This run uses the ASAP7 PDK with modified .lib files. The gates' delay, capacitance and power values were changed, so the results differ from those of the original ASAP7. The other PDK files (.lef, .gds, wire RC) are unchanged.

$ cat config.mk
export PLATFORM = asap7
export DESIGN_NAME = rs_enc_arbiter
export DESIGN_NICKNAME = d
export VERILOG_FILES = /design/src/rtl/rs_pkg.sv /design/src/rtl/rs_encoder_16_8.sv /design/src/rtl/rs_enc_arbiter.sv
export SDC_FILE = /design/constraint.sdc
export NUM_CORES = 1
export LEC_CHECK = 0
export BC_NLDM_LIB_FILES = /design/modified/asap7sc7p5t_AO_RVT_FF_nldm_211120.lib /design/modified/asap7sc7p5t_INVBUF_RVT_FF_nldm_220122.lib /design/modified/asap7sc7p5t_OA_RVT_FF_nldm_211120.lib /design/modified/asap7sc7p5t_SIMPLE_RVT_FF_nldm_211120.lib /design/modified/asap7sc7p5t_SEQ_RVT_FF_nldm_220123.lib
export CAP_MARGIN = 20
export CORE_UTILIZATION = 25
export CORNER = BC
export CTS_CLUSTER_SIZE = 24
export DETAILED_ROUTE_END_ITERATION = 12
export DONT_BUFFER_PORTS = 1
export SKIP_CTS_REPAIR_TIMING = 1
export SYNTH_ARGS = -nofsm -noshare
export SYNTH_HDL_FRONTEND = slang
export SYNTH_HIERARCHICAL = 1
export SYNTH_MINIMUM_KEEP_SIZE = 0
export SYNTH_SLANG_ARGS = --single-unit
$ cat constraint.sdc
# times in ps, capacitances in fF
create_clock -name clk -period 230 [get_ports clk]
set_input_delay 46 -clock clk [delete_from_list [all_inputs] [get_ports clk]]
set_output_delay 46 -clock clk [all_outputs]
set_load 2 [all_outputs]
$ cat src/rtl/rs_pkg.sv
// Shared definitions for the RS(16,8) encoder arbiter slice.
//   RS_K / RS_N : message / codeword length in bytes
//   state_t     : arbiter FSM encoding
//   rr_pick     : round-robin find-first, searching upward from ptr+1
//   gf_mul      : GF(2^8) multiply, field polynomial x^8+x^4+x^3+x^2+1
//   gen_poly    : low 8 coefficients of the monic generator prod(x - a^i), i=0..7
package rs_pkg;

    localparam int RS_K = 8;
    localparam int RS_N = 16;

    typedef enum logic [1:0] {ST_IDLE, ST_DATA, ST_PAR} state_t;

    // Search order ptr+1, ptr+2, ... wrapping at n; returns ptr if nothing set.
    function automatic logic [2:0] rr_pick(input logic [7:0] req, input logic [2:0] ptr,
                                           input int n);
        logic [2:0] win;
        logic       found;
        int         idx;
        win   = ptr;
        found = 1'b0;
        for (int i = 1; i <= 8; i++) begin
            if (i <= n && !found) begin
                idx = (int'(ptr) + i) % n;
                if (req[idx[2:0]]) begin
                    win   = idx[2:0];
                    found = 1'b1;
                end
            end
        end
        return win;
    endfunction

    function automatic logic [7:0] gf_mul(input logic [7:0] a, input logic [7:0] b);
        logic [7:0] p;
        logic [7:0] x;
        p = 8'h00;
        x = a;
        for (int i = 0; i < 8; i++) begin
            if (b[i]) p = p ^ x;
            x = {x[6:0], 1'b0} ^ (x[7] ? 8'h1D : 8'h00);
        end
        return p;
    endfunction

    function automatic logic [7:0][7:0] gen_poly();
        logic [8:0][7:0] g;
        logic [7:0]      a;
        g    = '0;
        g[0] = 8'h01;
        a    = 8'h01;
        for (int i = 0; i < RS_N - RS_K; i++) begin
            for (int j = 8; j >= 1; j--) g[j] = g[j-1] ^ gf_mul(a, g[j]);
            g[0] = gf_mul(a, g[0]);
            a    = gf_mul(a, 8'h02);
        end
        return g[7:0];
    endfunction

endpackage

$ cat src/rtl/rs_encoder_16_8.sv
// Systematic RS(16,8) encoder. Message bytes pass straight through (one cycle
// registered) while feeding the parity LFSR; after the 8th byte the 8 parity
// bytes are shifted out on the following 8 cycles, regardless of din_val.
//   clk, rst_n          : clock, async active-low reset
//   din_val/din_sop/din : input byte stream, sop marks message byte 1
//   dout_val/sop/eop    : codeword byte strobe, first byte, 16th byte
//   dout                : codeword byte
module rs_encoder_16_8
    import rs_pkg::*;
(
    input  logic       clk,
    input  logic       rst_n,
    input  logic       din_val,
    input  logic       din_sop,
    input  logic [7:0] din,
    output logic       dout_val,
    output logic       dout_sop,
    output logic       dout_eop,
    output logic [7:0] dout
);

    localparam logic [7:0][7:0] GEN = gen_poly();

    logic [7:0][7:0] lfsr, lfsr_nxt, base;
    logic [7:0]      fb;
    logic [2:0]      dcnt, pcnt;
    logic            par_act;

    // sop starts a fresh division, so the old remainder is ignored.
    always_comb begin
        base        = din_sop ? '0 : lfsr;
        fb          = din ^ base[7];
        lfsr_nxt[0] = gf_mul(fb, GEN[0]);
        for (int j = 1; j < 8; j++) lfsr_nxt[j] = base[j-1] ^ gf_mul(fb, GEN[j]);
    end

    always_ff @(posedge clk or negedge rst_n) begin
        if (!rst_n) begin
            lfsr     <= '0;
            dcnt     <= 3'd0;
            pcnt     <= 3'd0;
            par_act  <= 1'b0;
            dout_val <= 1'b0;
            dout_sop <= 1'b0;
            dout_eop <= 1'b0;
            dout     <= 8'h00;
        end else begin
            dout_val <= 1'b0;
            dout_sop <= 1'b0;
            dout_eop <= 1'b0;
            if (par_act) begin
                dout_val <= 1'b1;
                dout     <= lfsr[7];
                lfsr     <= {lfsr[6:0], 8'h00};
                dout_eop <= (pcnt == 3'd7);
                pcnt     <= pcnt + 3'd1;
                if (pcnt == 3'd7) par_act <= 1'b0;
            end else if (din_val) begin
                dout_val <= 1'b1;
                dout_sop <= din_sop;
                dout     <= din;
                lfsr     <= lfsr_nxt;
                dcnt     <= din_sop ? 3'd1 : dcnt + 3'd1;
                // 8th message byte: remainder is complete after this edge
                if ((din_sop ? 3'd0 : dcnt) == 3'd7) begin
                    par_act <= 1'b1;
                    pcnt    <= 3'd0;
                end
            end
        end
    end

endmodule

$ cat src/rtl/rs_enc_arbiter.sv
// Round-robin scheduler sharing one RS(16,8) encoder among NUM_CH requesters.
// Each grant pulls 8 bytes back-to-back, then idles the encoder input for the
// 8 parity cycles; codewords are tagged with the originating channel.
//   ch_en, s_req, s_data : per-channel enable, message-ready, FWFT byte
//   s_rd                 : one-hot read strobe, 8 cycles per grant
//   m_val/m_sop/m_eop/m_data : encoder output stream
//   m_ch                 : channel tag (tag FIFO head)
//   busy                 : FSM active or tags outstanding
module rs_enc_arbiter
    import rs_pkg::*;
#(
    parameter int NUM_CH = 4,
    parameter int CH_W   = $clog2(NUM_CH)
) (
    input  logic                  clk,
    input  logic                  rst_n,
    input  logic [NUM_CH-1:0]     ch_en,
    input  logic [NUM_CH-1:0]     s_req,
    input  logic [NUM_CH*8-1:0]   s_data,
    output logic [NUM_CH-1:0]     s_rd,
    output logic                  m_val,
    output logic                  m_sop,
    output logic                  m_eop,
    output logic [7:0]            m_data,
    output logic [CH_W-1:0]       m_ch,
    output logic                  busy
);

    state_t              state;
    logic [2:0]          cnt;
    logic [CH_W-1:0]     ptr;
    logic [NUM_CH-1:0]   req_m, win_oh;
    logic [CH_W-1:0]     win;
    logic                din_val, din_sop;
    logic [7:0]          din;

    assign req_m = s_req & ch_en;
    assign win   = CH_W'(rr_pick(8'(req_m), 3'(ptr), NUM_CH));

    always_comb begin
        win_oh      = '0;
        win_oh[win] = 1'b1;
    end

    always_ff @(posedge clk or negedge rst_n) begin
        if (!rst_n) begin
            state <= ST_IDLE;
            cnt   <= 3'd0;
            ptr   <= CH_W'(NUM_CH - 1);
            s_rd  <= '0;
        end else begin
            case (state)
                ST_IDLE: begin
                    if (|req_m) begin
                        state <= ST_DATA;
                        ptr   <= win;
                        s_rd  <= win_oh;
                        cnt   <= 3'd0;
                    end
                end
                ST_DATA: begin
                    cnt <= cnt + 3'd1;
                    if (cnt == 3'd7) begin
                        state <= ST_PAR;
                        s_rd  <= '0;
                    end
                end
                ST_PAR: begin
                    cnt <= cnt + 3'd1;
                    // Last parity cycle doubles as the next arbitration slot.
                    if (cnt == 3'd7) begin
                        if (|req_m) begin
                            state <= ST_DATA;
                            ptr   <= win;
                            s_rd  <= win_oh;
                            cnt   <= 3'd0;
                        end else begin
                            state <= ST_IDLE;
                        end
                    end
                end
                default: state <= ST_IDLE;
            endcase
        end
    end

    // ptr holds the granted channel for the whole DATA phase.
    always_comb begin
        din = 8'h00;
        for (int i = 0; i < NUM_CH; i++)
            if (ptr == CH_W'(i)) din = s_data[i*8 +: 8];
    end

    assign din_val = |s_rd;
    assign din_sop = (state == ST_DATA) && (cnt == 3'd0);

    rs_encoder_16_8 u_enc (
        .clk      (clk),
        .rst_n    (rst_n),
        .din_val  (din_val),
        .din_sop  (din_sop),
        .din      (din),
        .dout_val (m_val),
        .dout_sop (m_sop),
        .dout_eop (m_eop),
        .dout     (m_data)
    );

    // Two-entry tag FIFO: at most one codeword is in flight behind the one
    // being read, since a push and the previous pop coincide back-to-back.
    logic [1:0][CH_W-1:0] tag_mem;
    logic                 wp, rp, push, pop;
    logic [1:0]           tag_cnt;

    assign push = din_sop;
    assign pop  = m_eop;

    always_ff @(posedge clk or negedge rst_n) begin
        if (!rst_n) begin
            tag_mem <= '0;
            wp      <= 1'b0;
            rp      <= 1'b0;
            tag_cnt <= 2'd0;
        end else begin
            if (push) begin
                tag_mem[wp] <= ptr;
                wp          <= ~wp;
            end
            if (pop) rp <= ~rp;
            case ({push, pop})
                2'b10:   tag_cnt <= tag_cnt + 2'd1;
                2'b01:   tag_cnt <= tag_cnt - 2'd1;
                default: tag_cnt <= tag_cnt;
            endcase
        end
    end

    assign m_ch = tag_mem[rp];
    assign busy = (state != ST_IDLE) || (tag_cnt != 2'd0);

    a_push_full: assert property (@(posedge clk) disable iff (!rst_n)
                                  !(push && tag_cnt == 2'd2));
    a_pop_empty: assert property (@(posedge clk) disable iff (!rst_n)
                                  !(pop && tag_cnt == 2'd0));

endmodule
$ cat asap7_excerpts/config.mk
# Some lines of asap7/config.mk
# The design's config.mk overrides what is set with ?=.
export DONT_USE_CELLS          = *x1p*_ASAP7* *xp*_ASAP7*
export DONT_USE_CELLS          += SDF* ICG*
export MIN_ROUTING_LAYER       ?= M2
export MIN_CLK_ROUTING_LAYER   ?= M4
export MAX_ROUTING_LAYER       ?= M7
$ cat asap7_excerpts/tech.lef
# Some lines of asap7/lef/asap7_tech_1x_201209.lef
LAYER M2
  TYPE ROUTING ;
  DIRECTION HORIZONTAL ;
  WIDTH 0.018 ;
  PITCH 0.045 0.036 ;
END M2
LAYER M3
  TYPE ROUTING ;
  DIRECTION VERTICAL ;
  PITCH 0.036 ;
  WIDTH 0.018 ;
END M3
LAYER M4
  TYPE ROUTING ;
  DIRECTION HORIZONTAL ;
  PITCH 0.048 ;
  WIDTH 0.024 ;
END M4
LAYER M5
  TYPE ROUTING ;
  DIRECTION VERTICAL ;
  PITCH 0.048 ;
  WIDTH 0.024 ;
END M5
LAYER M6
  TYPE ROUTING ;
  DIRECTION HORIZONTAL ;
  PITCH 0.064 ;
  WIDTH 0.032 ;
END M6
LAYER M7
  TYPE ROUTING ;
  DIRECTION VERTICAL ;
  PITCH 0.064 ;
  WIDTH 0.032 ;
  TYPE ROUTING ;
  DIRECTION VERTICAL ;
END M7
# Some lines of asap7/lef/asap7sc7p5t_28_R_1x_220121a.lef
SITE asap7sc7p5t
  CLASS CORE ;
  SIZE 0.054 BY 0.270 ;
END asap7sc7p5t
$ cat asap7_excerpts/setRC.tcl
# Some lines of asap7/setRC.tcl
# Resistance in kohm and capacitance in fF, per um of wire. Final timing uses extracted values instead.
set_layer_rc -layer M2 -resistance 4.62311E-02 -capacitance 1.84542E-01
set_layer_rc -layer M3 -resistance 3.63251E-02 -capacitance 1.53955E-01
set_layer_rc -layer M4 -resistance 2.03083E-02 -capacitance 1.89434E-01
set_layer_rc -layer M5 -resistance 1.93005E-02 -capacitance 1.71593E-01
set_layer_rc -layer M6 -resistance 1.18619E-02 -capacitance 1.76146E-01
set_layer_rc -layer M7 -resistance 1.25311E-02 -capacitance 1.47030E-01
set_wire_rc -signal -resistance 3.23151E-02 -capacitance 1.73323E-01
set_wire_rc -clock -resistance 5.13971E-02 -capacitance 1.44549E-01
$ cat asap7_excerpts/modified/cells.lib
/* Modified .lib (not the original ASAP7 values) */
/* Excerpt of the modified library that the flow read. Cells: for some kinds of gate, the type with
   the most total area after synthesis of run 1. It also covers part of the worst setup path after
   layout of run 1. Some of that path's arcs have their delay table, with only the index points near
   the path's slews and loads. Of an arc's conditions, only those that set its delay on the path are
   kept. Further tables are examples, with their first few index points only. Units and nominal
   conditions, the same in each file, are given once. Other cells, attributes and tables are
   omitted. */
/* /design/modified/asap7sc7p5t_AO_RVT_FF_nldm_211120.lib (modified) */
library (asap7sc7p5t_AO_RVT_FF_nldm_211120) {
  delay_model : table_lookup;
  capacitive_load_unit (1,ff);
  leakage_power_unit : "1pW";
  time_unit : "1ps";
  voltage_unit : "1V";
  input_threshold_pct_fall : 50;
  input_threshold_pct_rise : 50;
  nom_voltage : 0.77;
  output_threshold_pct_fall : 50;
  output_threshold_pct_rise : 50;
  slew_lower_threshold_pct_fall : 10;
  slew_lower_threshold_pct_rise : 10;
  slew_upper_threshold_pct_fall : 90;
  slew_upper_threshold_pct_rise : 90;
  lu_table_template (delay_template_7x7_x1) {
    variable_1 : input_net_transition;
    variable_2 : total_output_net_capacitance;
  }
  cell (AO21x1_ASAP7_75t_R) {
    area : 0.08748;
    leakage_power () {
      value : 141.066;
    }
    pin (Y) {
      direction : output;
      function : "(A1 * A2) + (B)";
      timing () {
        related_pin : "B";
        timing_sense : positive_unate;
        timing_type : combinational;
        when : "(!A1 * A2)";
        cell_fall (delay_template_7x7_x1) {
          index_1 ("5, 10");
          index_2 ("0.72, 1.44");
          values ( \
            "12.1386, 13.9068", \
            "13.0416, 14.8112" \
          );
        }
      }
    }
    pin (A1) {
      direction : input;
      capacitance : 0.514607;
      rise_capacitance : 0.514607;
      fall_capacitance : 0.507626;
    }
    pin (A2) {
      direction : input;
      capacitance : 0.526364;
      rise_capacitance : 0.526364;
      fall_capacitance : 0.526221;
    }
    pin (B) {
      direction : input;
      capacitance : 0.526604;
      rise_capacitance : 0.520259;
      fall_capacitance : 0.526604;
    }
  }
}
/* /design/modified/asap7sc7p5t_INVBUF_RVT_FF_nldm_220122.lib (modified) */
library (asap7sc7p5t_INVBUF_RVT_FF_nldm_211120) {
  lu_table_template (delay_template_7x7_x1) {
    variable_1 : input_net_transition;
    variable_2 : total_output_net_capacitance;
  }
  cell (BUFx2_ASAP7_75t_R) {
    area : 0.0729;
    leakage_power () {
      value : 122.64;
    }
    pin (Y) {
      direction : output;
      function : "A";
    }
    pin (A) {
      direction : input;
      capacitance : 0.600124;
      rise_capacitance : 0.600124;
      fall_capacitance : 0.599774;
    }
  }
  cell (BUFx3_ASAP7_75t_R) {
    area : 0.08748;
    pin (Y) {
      direction : output;
      function : "A";
      timing () {
        related_pin : "A";
        timing_sense : positive_unate;
        timing_type : combinational;
        cell_fall (delay_template_7x7_x1) {
          index_1 ("10, 20, 40");
          index_2 ("1.44, 2.88, 5.76, 11.52");
          values ( \
            "8.6872, 9.7025, 11.4096, 14.4333", \
            "10.6303, 11.6432, 13.3535, 16.3853", \
            "13.5178, 14.6119, 16.398, 19.4895" \
          );
        }
      }
    }
    pin (A) {
      direction : input;
      capacitance : 0.721254;
      rise_capacitance : 0.721101;
      fall_capacitance : 0.721254;
    }
  }
  cell (INVx1_ASAP7_75t_R) {
    area : 0.04374;
    leakage_power () {
      value : 41.4226;
    }
    pin (Y) {
      direction : output;
      function : "!A";
      timing () {
        related_pin : "A";
        timing_sense : negative_unate;
        timing_type : combinational;
        cell_rise (delay_template_7x7_x1) {
          index_1 ("5, 10");
          index_2 ("0.72, 1.44");
          values ( \
            "4.37585, 6.03971", \
            "5.62111, 7.45655" \
          );
        }
      }
    }
    pin (A) {
      direction : input;
      capacitance : 0.574321;
      rise_capacitance : 0.57429;
      fall_capacitance : 0.574321;
    }
  }
}
/* /design/modified/asap7sc7p5t_OA_RVT_FF_nldm_211120.lib (modified) */
library (asap7sc7p5t_OA_RVT_FF_nldm_211120) {
  lu_table_template (delay_template_7x7_x1) {
    variable_1 : input_net_transition;
    variable_2 : total_output_net_capacitance;
  }
  power_lut_template (power_template_7x7_x1) {
    variable_1 : input_transition_time;
    variable_2 : total_output_net_capacitance;
  }
  cell (OA21x2_ASAP7_75t_R) {
    area : 0.10206;
    leakage_power () {
      value : 176.406;
    }
    pin (Y) {
      direction : output;
      function : "(A1 * B) + (A2 * B)";
      timing () {
        related_pin : "B";
        timing_sense : positive_unate;
        timing_type : combinational;
        when : "(A1 * !A2)";
        cell_fall (delay_template_7x7_x1) {
          index_1 ("5, 10");
          index_2 ("2.88, 5.76");
          values ( \
            "16.2401, 20.3736", \
            "18.0768, 22.2189" \
          );
        }
      }
      internal_power () {
        related_pin : "B";
        when : "(!A1 * A2)";
        rise_power (power_template_7x7_x1) {
          index_1 ("5, 10");
          index_2 ("1.44, 2.88");
          values ( \
            "0.263109, 0.275285", \
            "0.255959, 0.267328" \
          );
        }
      }
    }
    pin (A1) {
      direction : input;
      capacitance : 0.748212;
      rise_capacitance : 0.738245;
      fall_capacitance : 0.748212;
    }
    pin (A2) {
      direction : input;
      capacitance : 0.784673;
      rise_capacitance : 0.784673;
      fall_capacitance : 0.784589;
    }
    pin (B) {
      direction : input;
      capacitance : 0.769948;
      rise_capacitance : 0.769948;
      fall_capacitance : 0.761395;
    }
  }
}
/* /design/modified/asap7sc7p5t_SIMPLE_RVT_FF_nldm_211120.lib (modified) */
library (asap7sc7p5t_SIMPLE_RVT_FF_nldm_250407) {
  lu_table_template (delay_template_7x7) {
    variable_1 : input_net_transition;
    variable_2 : total_output_net_capacitance;
  }
  power_lut_template (power_template_7x7) {
    variable_1 : input_transition_time;
    variable_2 : total_output_net_capacitance;
  }
  cell (AND2x2_ASAP7_75t_R) {
    area : 0.08748;
    cell_leakage_power : 201.971;
    leakage_power () {
      value : 201.971;
    }
    pin (Y) {
      direction : output;
      function : "(A * B)";
      timing () {
        related_pin : "A";
        timing_sense : positive_unate;
        timing_type : combinational;
        cell_fall (delay_template_7x7) {
          index_1 ("5, 10");
          index_2 ("1.44, 2.88, 5.76");
          values ( \
            "9.02123, 10.3975, 12.737", \
            "10.0588, 11.4351, 13.7774" \
          );
        }
      }
    }
    pin (A) {
      direction : input;
      capacitance : 0.51463;
      rise_capacitance : 0.51463;
      fall_capacitance : 0.504355;
    }
    pin (B) {
      direction : input;
      capacitance : 0.52508;
      rise_capacitance : 0.524286;
      fall_capacitance : 0.52508;
    }
  }
  cell (MAJx2_ASAP7_75t_R) {
    area : 0.13122;
    cell_leakage_power : 226.375;
    leakage_power () {
      value : 226.375;
    }
    pin (Y) {
      direction : output;
      function : "(A * B) + (A * C) + (B * C)";
      timing () {
        related_pin : "A";
        timing_sense : positive_unate;
        timing_type : combinational;
        cell_rise (delay_template_7x7) {
          index_1 ("5, 10, 20");
          index_2 ("1.44, 2.88, 5.76");
          values ( \
            "17.918, 20.6902, 25.4325", \
            "19.4753, 22.2432, 26.974", \
            "22.5558, 25.3155, 30.0352" \
          );
        }
      }
    }
    pin (A) {
      direction : input;
      capacitance : 0.613883;
      rise_capacitance : 0.613883;
      fall_capacitance : 0.613598;
    }
    pin (B) {
      direction : input;
      capacitance : 1.16315;
      rise_capacitance : 1.15287;
      fall_capacitance : 1.16315;
    }
    pin (C) {
      direction : input;
      capacitance : 1.00167;
      rise_capacitance : 0.999294;
      fall_capacitance : 1.00167;
    }
  }
  cell (NAND2x1_ASAP7_75t_R) {
    area : 0.08748;
    cell_leakage_power : 112.455;
    leakage_power () {
      value : 112.455;
    }
    pin (Y) {
      direction : output;
      function : "(!A) + (!B)";
      timing () {
        related_pin : "A";
        timing_sense : negative_unate;
        timing_type : combinational;
        cell_rise (delay_template_7x7) {
          index_1 ("5, 10, 20");
          index_2 ("0.72, 1.44, 2.88");
          values ( \
            "4.88561, 6.14704, 8.59906", \
            "5.91821, 7.18717, 9.65588", \
            "7.74541, 9.25527, 11.8213" \
          );
        }
      }
    }
    pin (A) {
      direction : input;
      capacitance : 1.28399;
      rise_capacitance : 1.28399;
      fall_capacitance : 1.24392;
    }
    pin (B) {
      direction : input;
      capacitance : 1.28585;
      rise_capacitance : 1.28394;
      fall_capacitance : 1.28585;
    }
  }
  cell (NOR2x1_ASAP7_75t_R) {
    area : 0.08748;
    cell_leakage_power : 95.8744;
    leakage_power () {
      value : 95.8744;
    }
    pin (Y) {
      direction : output;
      function : "(!A * !B)";
      timing () {
        related_pin : "A";
        timing_sense : negative_unate;
        timing_type : combinational;
        cell_rise (delay_template_7x7) {
          index_1 ("5, 10");
          index_2 ("0.72, 1.44, 2.88");
          values ( \
            "5.62883, 7.19599, 10.2612", \
            "6.63989, 8.25707, 11.3376" \
          );
        }
      }
    }
    pin (A) {
      direction : input;
      capacitance : 0.947813;
      rise_capacitance : 0.915893;
      fall_capacitance : 0.947813;
    }
    pin (B) {
      direction : input;
      capacitance : 0.960645;
      rise_capacitance : 0.960645;
      fall_capacitance : 0.95894;
    }
  }
  cell (OR2x2_ASAP7_75t_R) {
    area : 0.08748;
    cell_leakage_power : 276.609;
    leakage_power () {
      value : 276.609;
    }
    pin (Y) {
      direction : output;
      function : "(A) + (B)";
      timing () {
        related_pin : "B";
        timing_sense : positive_unate;
        timing_type : combinational;
        cell_fall (delay_template_7x7) {
          index_1 ("5, 10");
          index_2 ("1.44, 2.88, 5.76");
          values ( \
            "17.523, 20.1661, 24.596", \
            "19.133, 21.7807, 26.2083" \
          );
        }
      }
    }
    pin (A) {
      direction : input;
      capacitance : 0.620049;
      rise_capacitance : 0.606432;
      fall_capacitance : 0.620049;
    }
    pin (B) {
      direction : input;
      capacitance : 0.617805;
      rise_capacitance : 0.617805;
      fall_capacitance : 0.617189;
    }
  }
  cell (TIEHIx1_ASAP7_75t_R) {
    area : 0.04374;
    cell_leakage_power : 1.29727;
    leakage_power () {
      value : 1.29727;
    }
    pin (H) {
      direction : output;
      function : "1";
    }
  }
  cell (XNOR2x2_ASAP7_75t_R) {
    area : 0.16038;
    cell_leakage_power : 254.702;
    leakage_power () {
      value : 254.702;
    }
    pin (Y) {
      direction : output;
      function : "(A * B) + (!A * !B)";
      internal_power () {
        related_pin : "B";
        rise_power (power_template_7x7) {
          index_1 ("5, 10");
          index_2 ("1.44, 2.88, 5.76");
          values ( \
            "2.38314, 2.42075, 2.45267", \
            "2.36038, 2.39574, 2.42961" \
          );
        }
      }
    }
    pin (A) {
      direction : input;
      capacitance : 1.04977;
      rise_capacitance : 1.04356;
      fall_capacitance : 1.04977;
    }
    pin (B) {
      direction : input;
      capacitance : 0.98391;
      rise_capacitance : 0.98391;
      fall_capacitance : 0.89067;
    }
  }
  cell (XOR2x2_ASAP7_75t_R) {
    area : 0.16038;
    pin (Y) {
      direction : output;
      function : "(A * !B) + (!A * B)";
      timing () {
        related_pin : "A";
        timing_sense : non_unate;
        timing_type : combinational;
        cell_rise (delay_template_7x7) {
          index_1 ("10, 20");
          index_2 ("1.44, 2.88, 5.76");
          values ( \
            "14.2282, 15.7279, 18.2762", \
            "15.7062, 17.2071, 19.757" \
          );
        }
      }
    }
    pin (A) {
      direction : input;
      capacitance : 0.965951;
      rise_capacitance : 0.891157;
      fall_capacitance : 0.965951;
    }
    pin (B) {
      direction : input;
      capacitance : 1.04929;
      rise_capacitance : 1.04929;
      fall_capacitance : 1.04294;
    }
  }
}
/* /design/modified/asap7sc7p5t_SEQ_RVT_FF_nldm_220123.lib (modified) */
library (asap7sc7p5t_SEQ_RVT_FF_nldm_220123) {
  lu_table_template (delay_template_7x7) {
    variable_1 : input_net_transition;
    variable_2 : total_output_net_capacitance;
  }
  power_lut_template (passive_power_template_7x1) {
    variable_1 : input_transition_time;
  }
  cell (DFFASRHQNx1_ASAP7_75t_R) {
    area : 0.37908;
    leakage_power () {
      value : 306.98;
    }
    pin (QN) {
      direction : output;
      function : "IQN";
      timing () {
        related_pin : "CLK";
        timing_sense : non_unate;
        timing_type : rising_edge;
        cell_fall (delay_template_7x7) {
          index_1 ("10, 20, 40");
          index_2 ("0.72, 1.44");
          values ( \
            "40.7184, 44.9164", \
            "43.7168, 47.9081", \
            "48.1574, 52.3451" \
          );
        }
      }
    }
    pin (CLK) {
      direction : input;
      capacitance : 0.603782;
      rise_capacitance : 0.603782;
      fall_capacitance : 0.60355;
      internal_power () {
        when : "(!D * !RESETN * !SETN * !QN)";
        rise_power (passive_power_template_7x1) {
          index_1 ("5, 10");
          values ( \
            "0.58203, 0.573608" \
          );
        }
      }
    }
    pin (D) {
      direction : input;
      capacitance : 0.748115;
      rise_capacitance : 0.748115;
      fall_capacitance : 0.744613;
    }
    pin (RESETN) {
      direction : input;
      capacitance : 0.963491;
      rise_capacitance : 0.963491;
      fall_capacitance : 0.960364;
    }
    pin (SETN) {
      direction : input;
      capacitance : 1.39735;
      rise_capacitance : 1.39453;
      fall_capacitance : 1.39735;
    }
    ff (IQN,IQNN) {
      clear : "!SETN";
      clocked_on : "CLK";
      next_state : "!D";
      preset : "!RESETN";
    }
  }
}
# results with the modified .lib
# After elaboration in Yosys (flattened, before gate mapping)
# Cells that the tools add are included.
[op_classes] n_addsub=9 order_cmp=9 n_eq_ne=13 mux=74 bitwise_logic=46 reduce_logical=26
[ops] cell="XOR 8 bit" n=36
[ops] cell="2-to-1 mux 64 bit" n=3
[ops] cell="2-to-1 mux 8 bit" n=6
[ops] cell="2-to-1 mux 5 bit" n=7
[ops] cell="2-to-1 mux 2 bit" n=15
[ops] cell="2-to-1 mux 3 bit" n=8
[ops] cell="2-to-1 mux 1 bit" n=20
[ops] cell="< comparator 3 x 4 -> 1 bit (second input constant)" n=4
[ops] cell="XOR 8 x 5 -> 8 bit" n=2
[ops] cell="binary-select mux 1 bit (select 3 bit)" n=4
[ops] cell="2-to-1 mux 4 bit" n=3
[ops] cell="one-hot mux 4 bit (3 select lines)" n=1
[ops] cell="nonzero test 2 bit" n=6
[ops] cell="adder 3 x 1 -> 3 bit (second input constant)" n=3
[ops] cell="== test 3 bit (second input constant)" n=3
[ops] cell="one-hot mux 3 bit (3 select lines)" n=1
[ops] cell="== test 2 bit (second input constant)" n=4
[ops] cell="one-hot mux 2 bit (2 select lines)" n=2
[ops] cell="AND reduction 2 bit" n=4
[ops] cell="OR reduction 2 bit" n=4
[ops] cell="OR reduction 4 bit" n=2
[ops] cell="adder 2 x 1 -> 2 bit (second input constant)" n=3
[ops] cell="== test 2 x 1 -> 1 bit (second input constant)" n=3
[ops] cell="!= test 2 bit (second input constant)" n=3
[ops] cell="19 further kinds" n=30
[totals] reg_bits=101 in_bits=42 output_inout_bits=18 elab_cells=201

# Longest topological paths before layout
# Gate-level depths: netlist of run 1.
[logic_depth] depth_word=24 depth_mapped=15 ltp_nobuf=11

# Cells and area by module
# The synthesis of run 1 kept the hierarchy.
[by_module_without_submodules] module="rs_encoder_16_8" n_inst=1 cells_per_inst=629 area_per_inst_um2=91.490 seq_area_each_um2=31.085
[by_module_without_submodules] module="rs_enc_arbiter" n_inst=1 cells_per_inst=166 area_per_inst_um2=20.966 seq_area_each_um2=7.203

# Worst setup path before layout of run 1
# No wires, ideal clock.
[synth_timing] path_kind="flip-flop to flip-flop" from="reg ptr[1]" to="reg u_enc/lfsr[23] in the netlist's numbering" arrival_time_ps=261.4 required_time_ps=224.7 setup_slack_ps=-36.8 stages_incl_launch_ff=13 n_path_buf=1 cell_sequence="DFFASRHQNx1 > INVx1 > BUFx2 > AO21x1 > OR2x2 > OA21x2 > XNOR2x2 > XNOR2x2 > XNOR2x2 > XNOR2x1 > OA211x2 > OA21x2 > AO21x2"
[synth_via] elab_chain_cells=18
[synth_lines] item="from (decl)" line="rs_enc_arbiter.sv:31" text="logic [CH_W-1:0] ptr;"
[synth_lines] item="from (signal assigned)" line="rs_enc_arbiter.sv:49" text="ptr <= CH_W'(NUM_CH - 1);"
[synth_lines] item="from (signal assigned)" line="rs_enc_arbiter.sv:56" text="ptr <= win;"
[synth_lines] item="from (signal assigned)" line="rs_enc_arbiter.sv:74" text="ptr <= win;"
[synth_lines] item="zero test 2 bit" line="rs_enc_arbiter.sv:91" text="if (ptr == CH_W'(i)) din = s_data[i*8 +: 8];"
[synth_lines] item="2-to-1 mux 8 bit (3 in a row)" line="rs_enc_arbiter.sv:91"
[synth_lines] item="2-to-1 mux 8 bit *" line="rs_enc_arbiter.sv:91"
[synth_lines] item="named net din[6]" line="rs_enc_arbiter.sv:35" text="logic [7:0] din;"
[synth_lines] item="XOR 8 bit *" line="rs_encoder_16_8.sv:32" text="fb = din ^ base[7];"
[synth_lines] item="XOR 8 bit *" line="rs_pkg.sv:41" text="x = {x[6:0], 1'b0} ^ (x[7] ? 8'h1D : 8'h00);"
[synth_lines] item="2-to-1 mux 5 bit *" line="rs_pkg.sv:41"
[synth_lines] item="XOR 8 bit * (2 in a row)" line="rs_pkg.sv:41"
[synth_lines] item="XOR 8 x 5 -> 8 bit *" line="rs_pkg.sv:41"
[synth_lines] item="XOR 8 bit *" line="rs_pkg.sv:41"
[synth_lines] item="XOR 8 bit" line="rs_pkg.sv:41"
[synth_lines] item="XOR 8 x 5 -> 8 bit"
[synth_lines] item="XOR 8 bit *" line="rs_pkg.sv:40" text="if (b[i]) p = p ^ x;"
[synth_lines] item="XOR 8 bit *" line="rs_encoder_16_8.sv:34" text="for (int j = 1; j < 8; j++) lfsr_nxt[j] = base[j-1] ^ gf_mul(fb, GEN[j]);"
[synth_lines] item="2-to-1 mux 64 bit *" line="rs_encoder_16_8.sv:58" text="end else if (din_val) begin"
[synth_lines] item="2-to-1 mux 64 bit *" line="rs_encoder_16_8.sv:51" text="if (par_act) begin"
[synth_lines] item="to (signal assigned)" line="rs_encoder_16_8.sv:54" text="lfsr <= {lfsr[6:0], 8'h00};"
[synth_lines] item="to (signal assigned)" line="rs_encoder_16_8.sv:62" text="lfsr <= lfsr_nxt;"
[synth_lines] item="to (decl)" line="rs_encoder_16_8.sv:24" text="logic [7:0][7:0] lfsr, lfsr_nxt, base;"
# Mark *: on every way through the listed nets, which the timed path passes. The rest lies on a longest branch. The select of a mux whose other input is x is not followed.
# A chain may end at the register's enable or synchronous reset.

# Worst setup path in the final report of run 1
[layout_timing] from="reg ptr[1]" to="reg u_enc/lfsr[37] in the netlist's numbering"
[layout_via] elab_chain_cells=16
[layout_lines] item="zero test 2 bit" line="rs_enc_arbiter.sv:91"
[layout_lines] item="2-to-1 mux 8 bit (3 in a row)" line="rs_enc_arbiter.sv:91"
[layout_lines] item="2-to-1 mux 8 bit *" line="rs_enc_arbiter.sv:91"
[layout_lines] item="named net din[7]" line="rs_enc_arbiter.sv:35"
[layout_lines] item="XOR 8 bit *" line="rs_encoder_16_8.sv:32"
[layout_lines] item="2-to-1 mux 5 bit *" line="rs_pkg.sv:41"
[layout_lines] item="XOR 8 bit * (2 in a row)" line="rs_pkg.sv:41"
[layout_lines] item="XOR 8 bit" line="rs_pkg.sv:41"
[layout_lines] item="XOR 8 x 5 -> 8 bit" line="rs_pkg.sv:41"
[layout_lines] item="XOR 8 bit * (2 in a row)" line="rs_pkg.sv:40"
[layout_lines] item="XOR 8 bit *" line="rs_encoder_16_8.sv:34"
[layout_lines] item="2-to-1 mux 64 bit *" line="rs_encoder_16_8.sv:58"
[layout_lines] item="2-to-1 mux 64 bit *" line="rs_encoder_16_8.sv:51"
# Marked as above.

# Use of the excerpt's cells after synthesis of run 1
[synth_cell_usage] cell="DFFASRHQNx1" n=101 area_um2=38.287
[synth_cell_usage] cell="XNOR2x2" n=76 area_um2=12.189
[synth_cell_usage] cell="XOR2x2" n=39 area_um2=6.255
[synth_cell_usage] cell="OA21x2" n=55 area_um2=5.613
[synth_cell_usage] cell="NOR2x1" n=55 area_um2=4.811
[synth_cell_usage] cell="AO21x1" n=48 area_um2=4.199
[synth_cell_usage] cell="BUFx2" n=46 area_um2=3.353
[synth_cell_usage] cell="AND2x2" n=33 area_um2=2.887
[synth_cell_usage] cell="INVx1" n=64 area_um2=2.799
[synth_cell_usage] cell="NAND2x1" n=32 area_um2=2.799
[synth_cell_usage] cell="OR2x2" n=17 area_um2=1.487
[synth_cell_usage] cell="BUFx3" n=4 area_um2=0.350
[synth_cell_usage] cell="MAJx2" n=1 area_um2=0.131
[synth_cell_usage] cell="TIEHIx1" n=2 area_um2=0.087
[synth_cell_usage] cell="types not in the excerpt (26)" n=222 area_um2=27.206
[synth_cell_usage] cell="all cells" n=795 area_um2=112.456

# Slew, load and delay along the final worst setup path of run 1
# With extracted wires. A load is pins plus wire; the timer also models wire resistance, so a delay can differ from the table's value at that load.
[layout_path_start] path_kind="flip-flop to flip-flop" launch_clock_arrival_ps=32.4
[layout_arcs] cell="DFFASRHQNx1" pins="CLK -> QN" edge_in_out="rise -> fall" wire_delay_in_ps=0.0 input_transition_ps=16.4 fanout=1 output_load_fF=0.94 cell_delay_ps=43.9 out_arrival_ps=76.3
[layout_arcs] cell="BUFx3" pins="A -> Y" edge_in_out="fall -> fall" wire_delay_in_ps=0.1 input_transition_ps=16.7 fanout=10 output_load_fF=7.80 cell_delay_ps=13.5 out_arrival_ps=89.9
[layout_arcs] cell="BUFx3" pins="A -> Y" edge_in_out="fall -> fall" wire_delay_in_ps=0.4 input_transition_ps=10.9 fanout=2 output_load_fF=1.32 cell_delay_ps=8.7 out_arrival_ps=99.1
[layout_arcs] cell="AND2x2" pins="A -> Y" edge_in_out="fall -> fall" wire_delay_in_ps=0.1 input_transition_ps=3.6 fanout=1 output_load_fF=0.58 cell_delay_ps=7.9 out_arrival_ps=107.0
[layout_arcs] cell="AO21x1" pins="B -> Y" edge_in_out="fall -> fall" wire_delay_in_ps=0.0 input_transition_ps=3.1 fanout=1 output_load_fF=0.72 cell_delay_ps=11.8 out_arrival_ps=118.8
[layout_arcs] cell="OR2x2" pins="B -> Y" edge_in_out="fall -> fall" wire_delay_in_ps=0.0 input_transition_ps=5.8 fanout=1 output_load_fF=0.80 cell_delay_ps=16.6 out_arrival_ps=135.4
[layout_arcs] cell="OA21x2" pins="B -> Y" edge_in_out="fall -> fall" wire_delay_in_ps=0.1 input_transition_ps=6.9 fanout=4 output_load_fF=4.80 cell_delay_ps=19.4 out_arrival_ps=154.9
[layout_arcs] cell="XNOR2x2" pins="A -> Y" edge_in_out="fall -> rise" wire_delay_in_ps=0.6 input_transition_ps=19.4 fanout=1 output_load_fF=1.71 cell_delay_ps=13.8 out_arrival_ps=169.3
[layout_arcs] cell="XNOR2x1" pins="B -> Y" edge_in_out="rise -> rise" wire_delay_in_ps=0.1 input_transition_ps=5.7 fanout=4 output_load_fF=4.70 cell_delay_ps=11.7 out_arrival_ps=181.1
[layout_arcs] cell="XNOR2x2" pins="B -> Y" edge_in_out="rise -> fall" wire_delay_in_ps=0.7 input_transition_ps=19.2 fanout=6 output_load_fF=7.81 cell_delay_ps=20.3 out_arrival_ps=202.1
[layout_arcs] cell="XOR2x2" pins="A -> Y" edge_in_out="fall -> rise" wire_delay_in_ps=1.4 input_transition_ps=15.7 fanout=3 output_load_fF=3.96 cell_delay_ps=17.4 out_arrival_ps=220.9
[layout_arcs] cell="XNOR2x1" pins="B -> Y" edge_in_out="rise -> rise" wire_delay_in_ps=0.1 input_transition_ps=9.6 fanout=3 output_load_fF=2.52 cell_delay_ps=10.3 out_arrival_ps=231.4
[layout_arcs] cell="OA211x2" pins="B -> Y" edge_in_out="rise -> rise" wire_delay_in_ps=0.5 input_transition_ps=11.9 fanout=1 output_load_fF=0.57 cell_delay_ps=21.8 out_arrival_ps=253.8
[layout_arcs] cell="AO221x1" pins="C -> Y" edge_in_out="rise -> rise" wire_delay_in_ps=0.0 input_transition_ps=8.7 fanout=1 output_load_fF=0.94 cell_delay_ps=12.4 out_arrival_ps=266.2
[layout_capture] arrival_time_ps=266.3 required_time_ps=248.0 setup_slack_ps=-18.3

# results with the modified .lib
==> results of run 1 <==
==> logic make-up (layout without fill, tap and decap cells) <==
family,after synthesis,in the layout,synth area share (%)
compound gates,266,266,27.1
other cells,2,101,0.0778
fa+ha+maj,1,1,0.117
simple gates,181,181,14.5
buf+inv,121,192,6.53
xor+xnor,123,123,17.6
flops,101,101,34.0
==> cell type report <==
cell class,count,area (um2)
multi-input cells,571,66.8
inverters,66,3.05
repair buffers,110,10.3
fillers,1959,316
clock inverters,5,0.919
tie cells,101,4.42
flip-flops and latches,101,38.3
well taps,156,4.55
clock buffers,11,1.14
==> per-layer routing <==
layer	up-vias	global-route usage, %
M1	2903	-
M2	4478	12.8
M3	345	11.0
M4	21	1.96
M5	0	0.938
M6	0	0
M7	-	0
==> metrics by stage <==
stage / setup TNS [ps] / setup slack [ps] / hold slack (ps) / utilization (%)
2_1_floorplan: -561 / -24.3 / 18.4 / -
4_1_cts: -517 / -19.7 / -8.44 / 28.9
6_report: -474 / -18.3 / 4.69 / 29.0
5_1_grt: -735 / -22.4 / 1.70 / 29.0
3_3_place_gp: -232 / -13.6 / 35.4 / 28.4
3_5_place_dp: -351 / -16.0 / 35.6 / 28.4
==> worst paths after layout <==
path / slack, ps / to / from / cells past startpoint
setup / recovery: -18 / u_enc/lfsr[37]$_DFFE_PN0P_ / ptr[1]$_DFFE_PN1P_ / 13
hold / removal: 5 / state[0]$_DFFE_PN0P_ / rst_n / 0
setup reg to reg: -18 / u_enc/lfsr[37]$_DFFE_PN0P_ / ptr[1]$_DFFE_PN1P_ / 13
hold reg to reg: 42 / u_enc/dcnt[1]$_DFFE_PN0P_ / u_enc/dcnt[1]$_DFFE_PN0P_ / 1
max in group asynchronous: 171 / u_enc/lfsr[26]$_DFFE_PN0P_ / rst_n / 0
min in group clk: 24 / s_rd[3]$_DFFE_PN0P_ / ch_en[1] / 4
==> placed cells by master (no fill, tap or decap), drive strengths merged, types with 3 or more instances in the layout <==
cell,instances
AND2,34
AND3,14
AND4,8
AO21,52
AO22,9
AO221,6
AO31,6
AOI21,22
AOI22,6
BUF,121
DFFASRHQN,101
INV,69
NAND2,32
NOR2,55
OA21,55
OA211,48
OAI21,46
OAI22,9
OR2,17
OR3,15
OR4,3
TIEHI,101
XNOR2,84
XOR2,39
==> sequential cells by signal (all words and copies together) (netlist names), 2 cells and up <==
signal / flops
u_enc/lfsr: 64
ptr: 2
s_rd: 4
u_enc/pcnt: 3
tag_cnt: 2
state: 2
u_enc/dcnt: 3
tag_mem: 4
u_enc/dout: 8
cnt: 3
==> worst max-delay path, stage by stage (launching register included) <==
cell and delay [ps]:
DFFASRHQNx1 44, BUFx3 14, BUFx3 9, AND2x2 8, AO21x1 12, OR2x2 17, OA21x2 19, XNOR2x2 14
XNOR2x1 12, XNOR2x2 20, XOR2x2 17, XNOR2x1 10, OA211x2 22, AO221x1 12
==> results.md, run 1 <==
- Status: finished with violations
- Failing checks: negative setup slack
- Core Rows: 78
- Num CTS Buffers: 9
- First-pass GRT wire length: approximately 3800 um
- Avg Synthesized Cell Area: between 0.1 and 0.15 um2
- Cell count after placement: around 1.1k
- Maximum buffer depth of the clock tree: 2
- Root Buffer: BUFx4
- Die W: roughly 23 um
- Vias in the first global route: approximately 7k
- Max-cap violation count: 0
- Mapped Area: 112 um2
- Period utilisation layout: 108%
- Layout Nets: 1002
- Post-route DRC: 0
- Gr usage total: 5.48%
- Max Slew Vio Count: 0
- DRT Pass-1 Iters: 3
- Initial drt markers: 173
- GP Congestion: between 0.5 and 0.6
- WL M3: 1220 um
- Synth cell types: 40
- Cell count after synthesis: between 700 and 800
- Vias: 7747
- CTS sink cnt: approximately 100
- Ys async rst share: 100%
- Reg clk slew, reported paths: 16 ps
- Synth area leader: DFFASRHQNx1
- Finished Layout Cells: about 1.1k
- Post-synthesis register bit count: around 100
- # port buffers: 0
- Final worst path period need: roughly 250 ps
- Synth top cells by count: 101 x DFFASRHQNx1, 76 x XNOR2x2, 64 x INVx1
- CP max FO: 10
- Max-slew headroom: around 33%
- Final WS setup: -18.3 ps
- Routed Wire Length: 2430 um
- Overflow after GRT: 0
- Arr. time, crit path: ~270 ps
- Skew final: around 4.1 ps
- Post-DP Area: around 130 um2
- DR top layer: M5
- Worst slew pin tran: between 200 and 250 ps
- Kind of critical path: register to register
- Fin. Hold Viols: 0
- YS warnings: 33
- Area growth, synth to finish: 15.1%
- Worst hold path class: input port to async pin
- DIE AREA: approximately 540 um2
- Post-synth top flop: DFFASRHQNx1
- Routed Antenna Nets: 0
- WL M2: 975 um
- Initial Utilization: 25.2%
- CP Launch Type: register
- Share of cells above drive strength 1: a little over two fifths
- Top-area cell type share of the netlist area: about a third
- Antenna diodes: 0
- Core Area: approximately 450 um2
- DR WL/cell: 2.17 um
- I/O pin cnt: 60
- DP HPWL: 1790 um
- Synth top area cells: DFFASRHQNx1 34%, XNOR2x2 11%, XOR2x2 5.6%, OA21x2 5.0%, OA211x2 5.0%
- CTS tree: built
- # H-tree levels: 3
- WL M4: about 200 um
- Most frequent cell after synthesis: DFFASRHQNx1
- Sequential area share after synthesis: about 34%
- RSZ-0062 raised after global routing: yes
- Largest net degree at the start of global routing: around 100
- Via density per instance: 6.91
- Design area: around 130 um2
- Clock Latency Late Sink: 35 ps
- Crit path required time: roughly 250 ps
- Setup violators final: 47
- Die H: 23.2 um
- F_max: between 4 and 5 GHz
- CP endpoint kind: register
Power of run 1 is not shown: default switching activity piles up to over one toggle a cycle in this logic, so the estimate is an artifact.
==> inputs of run 2 (changes only) <==
--- a/config.mk
+++ b/config.mk
@@ -5,6 +5,7 @@
 export SDC_FILE = /design/constraint.sdc
 export NUM_CORES = 1
 export LEC_CHECK = 0
+export ABC_AREA = 1
 export BC_NLDM_LIB_FILES = /design/modified/asap7sc7p5t_AO_RVT_FF_nldm_211120.lib /design/modified/asap7sc7p5t_INVBUF_RVT_FF_nldm_220122.lib /design/modified/asap7sc7p5t_OA_RVT_FF_nldm_211120.lib /design/modified/asap7sc7p5t_SIMPLE_RVT_FF_nldm_211120.lib /design/modified/asap7sc7p5t_SEQ_RVT_FF_nldm_220123.lib
 export CAP_MARGIN = 20
 export CORE_UTILIZATION = 25
@@ -12,6 +13,7 @@
 export CTS_CLUSTER_SIZE = 24
 export DETAILED_ROUTE_END_ITERATION = 12
 export DONT_BUFFER_PORTS = 1
+export PLACE_DENSITY = 0.52
 export SKIP_CTS_REPAIR_TIMING = 1
 export SYNTH_ARGS = -nofsm -noshare
 export SYNTH_HDL_FRONTEND = slang
# results with the modified .lib
==> run 2 against run 1 <==
- the flow still finishes with violations (negative setup slack)
- final area shrank 1.5%
- maximum frequency shrank 0.74%
- sequential share of layout area grew 0.46 points
- utilization grew 0.84 points
- critical path type unchanged
- critical endpoint is now u_enc/lfsr[34]$_DFFE_PN0P_
==> results.md, run 2 <==
- Status: finished with violations
- Failing checks: negative setup slack
- CTS sink cnt: 101 (unchanged)
- Most frequent cell after synthesis: AO21x1
- DRT Pass-1 Iters: 4 (+1)
- Area growth, synth to finish: 17.4%
- Synth top cells by count: 138 x AO21x1, 116 x NOR2x1, 102 x XOR2x2
- YS warnings: 33 (unchanged)
- Initial Utilization: 25.5% (+0.23 points)
- Largest register FFs: 64 (unchanged)
- Routed Wire Length: 2370 um (-2.6%)
- Core Area: 427 um2 (-4.3%)
- Post-route DRC: 0 (unchanged)
- Setup violators final: 34 (-28%)
- Ys async rst share: 100% (unchanged)
- CP Launch Type: register
- Die H: 22.8 um (-1.6%)
- Top-area cell type share of the netlist area: 35.3% (+1.2 points)
- I/O pin cnt: 60 (unchanged)
- Reg clk slew, reported paths: 16 ps (about the same)
- Fill cell count: 1979 (+1.0%)
- CP max FO: 6 (-4)
- Final WS setup: -20.2 ps (-1.86 ps)
- Share of cells above drive strength 1: 34.4% (-9.0 points)
- First-pass GRT wire length: 3620 um (-3.7%)
- DR WL/cell: 2.12 um (-2.1%)
- CTS tree: built
- Core Rows: 76 (-2.6%)
- Max-slew headroom: 24.2% (-8.4 points)
- Fin. Hold Viols: 0 (unchanged)
- # H-tree levels: 3 (unchanged)
- Overflow after GRT: 0 (unchanged)
- Sequential area share after synthesis: 35.3% (+1.2 points)
- Vias in the first global route: 6361 (-8.1%)
- Num CTS Buffers: 9 (unchanged)
- Skew final: 3.77 ps (-0.354 ps)
- DIE AREA: 522 um2 (-3.1%)
- Synth cell types: 37 (-7.5%)
- Crit path required time: 247 ps (about the same)
- Arr. time, crit path: 268 ps (about the same)
- Routed Antenna Nets: 0 (unchanged)
- Vias: 7226 (-6.7%)
- Avg Synthesized Cell Area: 0.140 um2 (-0.82%)
- Die W: 22.8 um (-1.6%)
- Most common cell after layout, fill and taps aside: AO21x1
- Final hold slack: 3.14 ps (-1.55 ps)
- Synth top area cells: DFFASRHQNx1 35%, XOR2x2 15%, AO21x1 11%, NOR2x1 9.3%, NAND2x1 4.0%
- Max Slew Vio Count: 0 (unchanged)
- Worst hold path class: input port to async pin
- Gr usage total: 5.48% (about the same)
- GP Congestion: 0.563 (-2.0%)
- Post-synth top flop: DFFASRHQNx1
- Post-synthesis register bit count: 101 (unchanged)
- Root Buffer: BUFx4
- F_max: 4.00 GHz (-0.74%)
- Largest regs: u_enc/lfsr x64, u_enc/dout x8
- Top reg by flops: u_enc/lfsr
- Maximum buffer depth of the clock tree: 2 (unchanged)
- Initial drt markers: 168 (-2.9%)
- Cell count after synthesis: 774 (-2.6%)
- Layout Nets: 1000 (-0.20%)
- DP HPWL: 1760 um (-1.7%)
- Largest net degree at the start of global routing: 102 (unchanged)
- Antenna diodes: 0 (unchanged)
- Most frequent cells in the layout: 135 x AO21x1, 114 x NOR2x1, 102 x XOR2x2
- RSZ-0062 raised after global routing: yes
- Clock Latency Late Sink: 33 ps (about the same)
- Period utilisation layout: 109% (+0.81 points)
- Worst slew pin tran: 243 ps (+27.0 ps)
- Final worst path period need: 250 ps (+1.86 ps)
- Max-cap violation count: 0 (unchanged)
- CP endpoint kind: register
- Via density per instance: 6.48 (-6.2%)
- Mapped Area: 109 um2 (-3.4%)
- Synth area leader: DFFASRHQNx1
- # port buffers: 0 (unchanged)
- Kind of critical path: register to register
run 2: cell count changes after synthesis, sizes merged, moves of 14 or more:
cell   before  now
AND2       34   13
AO21       52  141
AOI21      22    8
NAND2      32   60
NOR2       55  121
OA21       55    7
OA211      48    0
OAI21      46   11
OR3        15    0
XNOR2      84   20
XOR2       39  108
run 2: worst paths after layout:
check                                     startpoint                         end  slack [ps]  depth (start not counted)
setup / recovery                  ptr[1]$_DFFE_PN1P_  u_enc/lfsr[34]$_DFFE_PN0P_         -20                         15
hold / removal                                 rst_n         s_rd[2]$_DFFE_PN0P_           3                          1
setup reg to reg                  ptr[1]$_DFFE_PN1P_  u_enc/lfsr[34]$_DFFE_PN0P_         -20                         15
hold reg to reg            u_enc/pcnt[2]$_DFFE_PN0P_   u_enc/pcnt[2]$_DFFE_PN0P_          42                          1
max in group asynchronous                      rst_n          ptr[0]$_DFFE_PN1P_         140                          0
min in group clk                          s_data[27]   u_enc/dout[3]$_DFFE_PN0P_          32                          2
run 2: layout make-up:
class	count	area, um2	share of cell area, %
clock inverters	3	0.510	0.400
clock buffers	13	1.34	1.05
multi-input cells	560	63.8	50.1
inverters	70	3.50	2.75
tie cells	101	4.42	3.47
flip-flops and latches	101	38.3	30.0
repair buffers	115	11.1	8.74
well taps	152	4.43	3.48
run 2: layer usage:
metal  vias up  track usage [%]  routed length (um)
M7           -                0                   0
M6           0                0                   0
M3         262             10.6                1150
M4          57             1.15                 122
M5           0             1.44                  68
M1        2752                -                   -
M2        4155             13.5                1030
run 2: metrics by stage:
step	area (um2)	setup WS (ps)	utilization, %	instances	setup TNS, ps
global placement	123	-16.4	28.8	1077	-219
finish	127	-20.2	29.9	1115	-407
floorplan	113	-20.9	-	873	-237
CTS	125	-22.0	29.2	1093	-371
global route	127	-25.8	29.9	1115	-590
detailed placement	123	-16.8	28.8	1077	-251
run 2: cell families after synthesis:
| kind of cell | share of synthesized area, % |
|---|---|
| other | 0.0806 |
| xor gates and xnor gates | 19.0 |
| DFF | 35.3 |
| AOI/OAI and AO/OA | 19.0 |
| and+or+nand+nor | 20.4 |
| buffers and inverters | 6.28 |
run 2: worst max-delay path, stage by stage, from the launching register on:
cell	delay, ps
DFFASRHQNx1	43
BUFx3	14
INVx5	7
NOR2x2	8
AO22x2	16
OA22x2	22
XOR2x2	17
XOR2x2	17
XOR2x1	10
XOR2x2	16
XOR2x1	11
BUFx3	9
NAND2x1	4
NAND2x1	10
XOR2x2	15
AO21x2	11
Power of run 2 is left out for the same reason.
==> inputs of run 3 (changes only) <==
--- a/config.mk
+++ b/config.mk
@@ -13,7 +13,7 @@
 export CTS_CLUSTER_SIZE = 24
 export DETAILED_ROUTE_END_ITERATION = 12
 export DONT_BUFFER_PORTS = 1
-export PLACE_DENSITY = 0.52
+export PLACE_DENSITY = 0.51
 export SKIP_CTS_REPAIR_TIMING = 1
 export SYNTH_ARGS = -nofsm -noshare
 export SYNTH_HDL_FRONTEND = slang
==> constraint.sdc (replaced) <==
# times in ps, capacitances in fF
create_clock -name clk -period 290 [get_ports clk]
set_input_delay 58 -clock clk [delete_from_list [all_inputs] [get_ports clk]]
set_output_delay 58 -clock clk [all_outputs]
set_load 2 [all_outputs]
# results with the modified .lib
==> run 3 against run 2 <==
- the flow now finishes without violations
- final area shrank 7.6%
- hold slack gained 0.11 ps
- cell count shrank 9.0%
- worst setup slack gained 35 ps
- critical path depth shrank 2
- flip-flop and latch count is the same
- sequential share of layout area grew 2.5 points
- global-route usage shrank 0.12 points
- critical path type unchanged
- highest routed layer unchanged
==> results.md, run 3 (synthesized netlist as in run 2, its figures left out) <==
- Root Buffer: BUFx4
- Kind of critical path: register to register
- Antenna diodes: 0 (unchanged)
- Die H: 22.8 um (unchanged)
- Core Rows: 76 (unchanged)
- Die W: 22.8 um (unchanged)
- Fin. Hold Viols: 0 (unchanged)
- RSZ-0062 raised after global routing: no
- GP Congestion: 0.569 (+1.0%)
- DR WL/cell: 2.29 um (+8.0%)
- CP Launch Type: register
- Max-cap violation count: 0 (unchanged)
- Worst hold path class: input port to async pin
- Maximum buffer depth of the clock tree: 2 (unchanged)
- Area growth, synth to finish: 8.45%
- Routed Antenna Nets: 0 (unchanged)
- Reg clk slew, reported paths: 18 ps (+2 ps)
- Skew final: 3.89 ps (+0.121 ps)
- CP endpoint kind: register
- Core Area: 427 um2 (unchanged)
- Initial drt markers: 173 (+3.0%)
- Most frequent cells in the layout: 138 x AO21x1, 116 x NOR2x1, 102 x XOR2x2
- Vias in the first global route: 5956 (-6.4%)
- Final worst path period need: 275 ps (+25.2 ps)
- # port buffers: 0 (unchanged)
- CTS sink cnt: 101 (unchanged)
- I/O pin cnt: 60 (unchanged)
- Crit path required time: 308 ps (+61 ps)
- CTS tree: built
- # H-tree levels: 3 (unchanged)
- WL M4: 117 um (-4.1%)
- Arr. time, crit path: 294 ps (+26 ps)
- F_max: 3.63 GHz (-9.2%)
- Max Slew Vio Count: 0 (unchanged)
- DP HPWL: 1690 um (-3.9%)
- Post-route DRC: 0 (unchanged)
- First-pass GRT wire length: 3510 um (-3.1%)
- Top reg by flops: u_enc/lfsr
- Routed Wire Length: 2330 um (-1.7%)
- Num CTS Buffers: 9 (unchanged)
- Share of cells above drive strength 1: 24.8% (-9.6 points)
- Layout Nets: 900 (-10%)
- Max-slew headroom: 16.9% (-7.3 points)
- Vias: 6872 (-4.9%)
- Via density per instance: 6.77 (+4.5%)
- Setup TNS: 0 ps (+407 ps)
- Largest net degree at the start of global routing: 102 (unchanged)
- Largest regs: u_enc/lfsr x64, u_enc/dout x8
- DIE AREA: 522 um2 (unchanged)
- Initial Utilization: 25.5% (unchanged)
- Clock Latency Late Sink: 34 ps (about the same)
- CP max FO: 10 (+4)
- Worst slew pin tran: 266 ps (+23.4 ps)
- WL M3: 1100 um (-4.2%)
- Largest register FFs: 64 (unchanged)
- Setup violators final: 0 (-100%)
- DRT Pass-1 Iters: 3 (-1)
- Status: finished clean
- WL M2: 1030 um (+0.49%)
- Period utilisation layout: 95.0% (-14 points)
- Most common cell after layout, fill and taps aside: AO21x1
- Gr usage total: 5.37% (-0.12 points)
- Overflow after GRT: 0 (unchanged)
run 3: changes by cell type in the layout (fill, tap and decap cells not counted), moves of 4 or more:
cell    before  now
AO22x1       8   12
AO22x2       4    0
BUFx3       92   11
BUFx4f       4    0
BUFx6f      17    5
INVx1       56   63
run 3: final timing paths:
| path | from | end | slack, ps | cells past startpoint |
|---|---|---|---|---|
| setup / recovery | ptr[1]$_DFFE_PN1P_ | u_enc/lfsr[37]$_DFFE_PN0P_ | 15 | 13 |
| hold / removal | rst_n | s_rd[2]$_DFFE_PN0P_ | 3 | 0 |
| setup reg to reg | ptr[1]$_DFFE_PN1P_ | u_enc/lfsr[37]$_DFFE_PN0P_ | 15 | 13 |
| hold reg to reg | u_enc/pcnt[2]$_DFFE_PN0P_ | u_enc/pcnt[2]$_DFFE_PN0P_ | 42 | 1 |
| max in group asynchronous | rst_n | ptr[0]$_DFFE_PN1P_ | 172 | 0 |
| min in group clk | u_enc/pcnt[2]$_DFFE_PN0P_ | u_enc/pcnt[2]$_DFFE_PN0P_ | 42 | 1 |
run 3: stage by stage:
step	utilization [%]	setup slack, ps	std cells	area (um2)	hold slack (ps)
after CTS	27.6	5.94	1015	118	2.51
after floorplan	-	26.5	873	113	30.4
after global placement	27.1	13.7	999	115	41.9
final	27.6	14.6	1015	118	3.25
after detailed placement	27.1	9.15	999	115	42.4
after global routing	27.6	7.62	1015	118	2.60
run 3: routing by layer:
| layer | global-route usage [%] | part of all wire, % |
|---|---|---|
| M5 | 1.47 | 3.2 |
| M4 | 1.06 | 5.0 |
| M7 | 0 | 0 |
| M2 | 13.5 | 44 |
| M3 | 10.2 | 47 |
| M6 | 0 | 0 |
run 3: final cells by class:
| cell class | count | area, um2 |
|---|---|---|
| Sequential cell | 101 | 38.3 |
| Clock buffer | 9 | 0.919 |
| Inverter | 70 | 3.25 |
| Fill cell | 1875 | 309 |
| Tie cell | 101 | 4.42 |
| Timing Repair Buffer | 16 | 1.69 |
| Multi-Input combinational cell | 559 | 63.4 |
| Clock inverter | 7 | 1.37 |
| Tap cell | 152 | 4.43 |
run 3: critical path, stage by stage (launching register included):
cell	delay (ps)
DFFASRHQNx1	47
BUFx3	16
NOR2x2	15
INVx2	15
OA22x2	26
XOR2x2	19
XOR2x2	20
XOR2x2	20
XOR2x2	14
INVx1	10
OR2x2	17
AND3x1	13
XOR2x2	13
AO21x1	11
Power of run 3 is left out for the same reason.
